`src/rtl/mem_pkg.sv`:
```
// Shared widths and types for the memory subsystem banks.
package mem_pkg;

  localparam int unsigned ADDR_W = 8;
  localparam int unsigned DATA_W = 8;

  typedef logic [ADDR_W-1:0] addr_t;
  typedef logic [DATA_W-1:0] data_t;

endpackage : mem_pkg

```
`src/rtl/bank_valid_array.sv`:
```
// Per-word "written since reset" flags: cleared as a block, set per write.
module bank_valid_array #(
  parameter int unsigned ADDR_W = mem_pkg::ADDR_W
) (
  input  logic              clk,
  input  logic              reset,
  input  logic [ADDR_W-1:0] addr,
  input  logic              set,
  output logic              valid_c
);

  localparam int unsigned DEPTH = 1 << ADDR_W;

  logic [DEPTH-1:0] bits;

  // Clear every flag on reset; mark the addressed word on a write.
  always_ff @(posedge clk) begin
    if (reset) begin
      bits <= '0;
    end else if (set) begin
      bits[addr] <= 1'b1;
    end
  end

  // Combinational lookup of the addressed word's flag.
  always_comb begin
    valid_c = bits[addr];
  end

endmodule : bank_valid_array

```
`src/rtl/bank.sv`:
```
// Single-port memory bank with synchronous read and per-word valid tracking.
module bank
  import mem_pkg::*;
#(
  parameter int unsigned ADDR_W = mem_pkg::ADDR_W,
  parameter int unsigned DATA_W = mem_pkg::DATA_W
) (
  input  logic              clk,
  input  logic              reset,
  input  logic [ADDR_W-1:0] addr,
  input  logic [DATA_W-1:0] data_in,
  input  logic              read_enable,
  input  logic              write_enable,
  output logic [DATA_W-1:0] data_out,
  output logic              valid_out
);

  localparam int unsigned DEPTH = 1 << ADDR_W;

  logic [DATA_W-1:0] mem [DEPTH];
  logic              word_valid_c;
  logic              do_write_c;

  // Requests in a reset cycle are ignored; enables gate any X on addr.
  always_comb begin
    do_write_c = write_enable & ~reset;
  end

  bank_valid_array #(
    .ADDR_W (ADDR_W)
  ) u_valid (
    .clk     (clk),
    .reset   (reset),
    .addr    (addr),
    .set     (do_write_c),
    .valid_c (word_valid_c)
  );

  // Storage array; deliberately not reset so it maps onto a RAM macro.
  always_ff @(posedge clk) begin
    if (do_write_c) begin
      mem[addr] <= data_in;
    end
  end

  // Registered read: pre-write contents on a same-address read+write,
  // zero data for unwritten words, data held when idle.
  always_ff @(posedge clk) begin
    if (reset) begin
      data_out  <= '0;
      valid_out <= 1'b0;
    end else if (read_enable) begin
      valid_out <= word_valid_c;
      data_out  <= word_valid_c ? mem[addr] : DATA_W'(0);
    end else begin
      valid_out <= 1'b0;
    end
  end

endmodule : bank

```
`config.mk`:
```
export PLATFORM = asap7
export DESIGN_NAME = bank
export DESIGN_NICKNAME = d
export VERILOG_FILES = /design/src/rtl/mem_pkg.sv /design/src/rtl/bank_valid_array.sv /design/src/rtl/bank.sv
export SDC_FILE = /design/constraint.sdc
export NUM_CORES = 2
export LEC_CHECK = 0
export ABC_AREA = 1
export ABC_CLOCK_PERIOD_IN_PS = 337
export BUFFER_PORTS_ARGS = -buffer_cell BUFx2_ASAP7_75t_R
export CAP_MARGIN = 20
export CORE_MARGIN = 1
export CORE_UTILIZATION = 55
export CORNER = TC
export DETAILED_ROUTE_END_ITERATION = 16
export GPL_ROUTABILITY_DRIVEN = 0
export PLACE_DENSITY = 0.75
export SYNTH_ARGS = -nofsm -noshare
export SYNTH_HDL_FRONTEND = slang
export SYNTH_SLANG_ARGS = --single-unit
```
`constraint.sdc`:
```
# times in ps, capacitances in fF
create_clock -name clk -period 337 [get_ports clk]
set_clock_uncertainty 15 [all_clocks]
set_input_delay 33.7 -clock clk [delete_from_list [all_inputs] [get_ports clk]]
set_output_delay 33.7 -clock clk [all_outputs]
set_load 1 [all_outputs]
```
==> reports/results.txt <==
Outcome: complete, no violations
XOR/XNOR Fraction of Synth Area: 0%
CTS clk-pin slew, worst paths: 18 ps
Yosys cell types: 28
DRT iter0 DRCs: 2,433
Count of final hold-check violations: 0
# H-tree levels: 3
CTS Buf Count: 119
Worst-path fanout max: 9
Dpl cell area: 1590 um2
WL per Instance: 2.97 um
Synth Warn #: 1
1st-pass router iterations: 6
Via-per-instance ratio: 8.26
Final Cycle Share: 99.0%
Die Span Y: 54.9 um
Kind of critical path: reg2reg
Total number of vias: 104,600
Worst setup SP type: register
Gates resized, CTS repair: 0
Unrepaired setup endpoints after global routing: false
Antenna cells: 0
Reg2reg setup slack: 3 ps
Worst-Skew Late Latency: 120 ps
Area Overhead vs Synth: 8.56%
CP max stage cell: DFFHQNx1
CP endpoint: data_out[4]
GRT overflow: 0
Commonest non-fill, non-tap cell in the layout: DFFHQNx1
Fmax: 3000 MHz
Reg2Reg Depth: 13
All-Layer GR Usage: 14.5%
Compound-Gate Fraction of Synth Area: 28.5%
RR Endpoint: data_out[4]
Layout cell share with drive strength beyond 1: 14.9%
Slowest stage delay, CP: 50 ps
Area share of fa/ha/maj cells after synthesis: 0%
Largest net degree at the start of global routing: 93
CP endpoint kind: register
Share of total power in combinational logic: 11.1%
Critical Path RT: 417 ps
Maxcap violations: 0
CP delay by family, top: compound AO/OA/AOI/OAI gates
Vias in the first global route: 91,677
Simple-gate portion of the synthesized area: 20.4%
Clk buf depth: 3
HPWL Detailed: 26,200 um
Crit path top cell by count: OAI21x1
Slew Viols, Final: 0
Buffers on Ports: 28
Design area: 1670 um2
Root Driver: BUFx16f
Total leakage power: 1610 nW
Net count after synthesis: 11,804
Area of the core: 2780 um2
Worst vdd ir: 7.86 mV
Design Power: 18.3 mW
Fillers: 13,039
Sequential Power Share: 48.9%
R2r startpoint: u_valid.bits[138]
Remaining DRCs: 0
Clock sink count: 2,313
Most frequent cells in the layout: DFFHQNx1, AO21x1, NOR2x1
Initial Utilization: 55.2%
# IOs: 29
Hold/Removal Path Class: in2reg
Switching power: 4.42 mW
Pwr Density: 11,000 nW/um2
Cell Chain, Critical Path: INVx1, NAND2x1, AOI21x1, OAI21x1, NAND2x1, OAI21x1, NAND2x1, OAI21x1, NAND2x1, OAI21x1, BUFx6f, OAI21x1, BUFx2
FP Rows: 195
Global-route wire length before repair: 55,100 um
Die Wd: 54.9 um
Total routed wirelength: 37,600 um
Power Internal: 13.9 mW
Critical Path AT: 414 ps
Syn Inst Count: 11,784
Buf/Inv on CP: 3
Final min period: 334 ps
Mapped Avg Cell Area: 0.130 um2
Final Net Count: 11,992
Postcts setup bufs: 0
Largest family of logic cells by synthesized area: compound AO/OA/AOI/OAI gates
Synth Cell Area: 1540 um2
FF+latch count, synth: 2,313
Clk pwr share: 40.0%
Crit path launch: u_valid.bits[138]
Final setup fails: 0
Sw frac: 24.1%
CTS tree: done
Antenna Nets Post-Route: 0
Sequential area share after synthesis: 43.9%
Die area: 3010 um2
Relative slew margins: 11.4%
Number of cells on the critical path: 13
Slew @ Worst Pin: 283 ps
==> tightest hold or removal path, stage by stage <==
cell and delay, ps:
BUFx2 15, BUFx2 17, BUFx2 18, BUFx6f 21
BUFx6f 29, AO21x1 25
==> worst min-delay path by stage <==
stage	startpoint	to	slack (ps)	cells after the start
3_5_place_dp	u_valid.bits[250]	u_valid.bits[250]	41	1
2_1_floorplan	reset	data_out[7]	29	2
4_1_cts	write_enable	mem[8][6]	2	5
5_1_grt	data_in[6]	mem[162][6]	10	6
6_report	data_in[6]	mem[133][6]	21	6
3_3_place_gp	u_valid.bits[250]	u_valid.bits[250]	40	1
==> cells by family (layout without fill, tap and decap cells) <==
family                 after synthesis  after routing
AO/OA/AOI/OAI                     4116           4116
AND/OR/NAND/NOR                   3536           3536
flip-flops                        2313           2313
buffers and inverters             1819           2111
==> power by group through the flow <==
stage | clock network (mW) | logic (mW) | registers (mW)
CTS | 7.32 | 2.02 | 8.99
global route | 7.54 | 2.11 | 8.98
floorplan | 0 | 1.61 | 9.22
finish | 7.33 | 2.03 | 8.97
detailed placement | 0 | 2.00 | 9.25
global placement | 0 | 1.98 | 9.25
==> synthesized netlist by cell type (all sizes together) <==
library cell  instances  area [um2]
DFFHQN             2313         674
AO21               2048         179
NOR2               1918         168
NAND2              1112        97.4
BUF                 926        72.6
OAI21               910         106
INV                 893        39.2
OAI22               613        89.4
AND2                280        27.5
OA21                255        26.0
AOI21               198        23.1
AND3                196        17.1
AOI22                73        10.6
OA22                 19        2.77
OR2                  19        1.66
OR3                   8       0.700
NAND3                 3       0.481
==> flip-flops by register name (all words and copies together) (netlist names) <==
register,flops
data_out,8
valid_out,1
mem,2048
u_valid.bits,256
==> layout make-up <==
| class | count | area [um2] | area share, % |
|---|---|---|---|
| timing repair buffer | 993 | 117 | 7.00 |
| multi-input combinational | 7652 | 750 | 45.0 |
| clock buffer | 190 | 65.4 | 3.92 |
| clock inverter | 35 | 4.61 | 0.276 |
| tap | 587 | 17.1 | 1.03 |
| sequential | 2313 | 674 | 40.4 |
| inverter | 893 | 39.3 | 2.36 |
==> repair_timing <==
| item | 4_1_cts | 5_1_grt |
|---|---|---|
| setup endpoints to repair | 0 | 3 |
| hold buffers | 55 | 0 |
| hold endpoints to repair | 1386 | 0 |
==> stage by stage <==
step | hold WS [ps] | cells | worst slack (ps) | util (%) | setup TNS [ps]
finish | 20.9 | 12663 | 3.27 | 60.0 | 0
global placement | 40.4 | 12383 | -87.3 | 57.3 | -74924
detailed placement | 41.4 | 12383 | -88.7 | 57.3 | -80630
global route | 9.74 | 12663 | 0.563 | 60.0 | 0
CTS | 1.71 | 12663 | 17.9 | 60.0 | 0
floorplan | 29.4 | 11784 | 6.58 | - | 0
==> routing by layer <==
layer | global-route usage, % | vias to the layer above | routed length, um
M7 | 0.0200 | - | 6
M6 | 0 | 4 | 10
M5 | 1.91 | 11 | 674
M4 | 3.34 | 410 | 5020
M3 | 30.0 | 7025 | 18500
M2 | 35.2 | 58111 | 13400
M1 | - | 39039 | -
(Power assumes the default switching activity.)
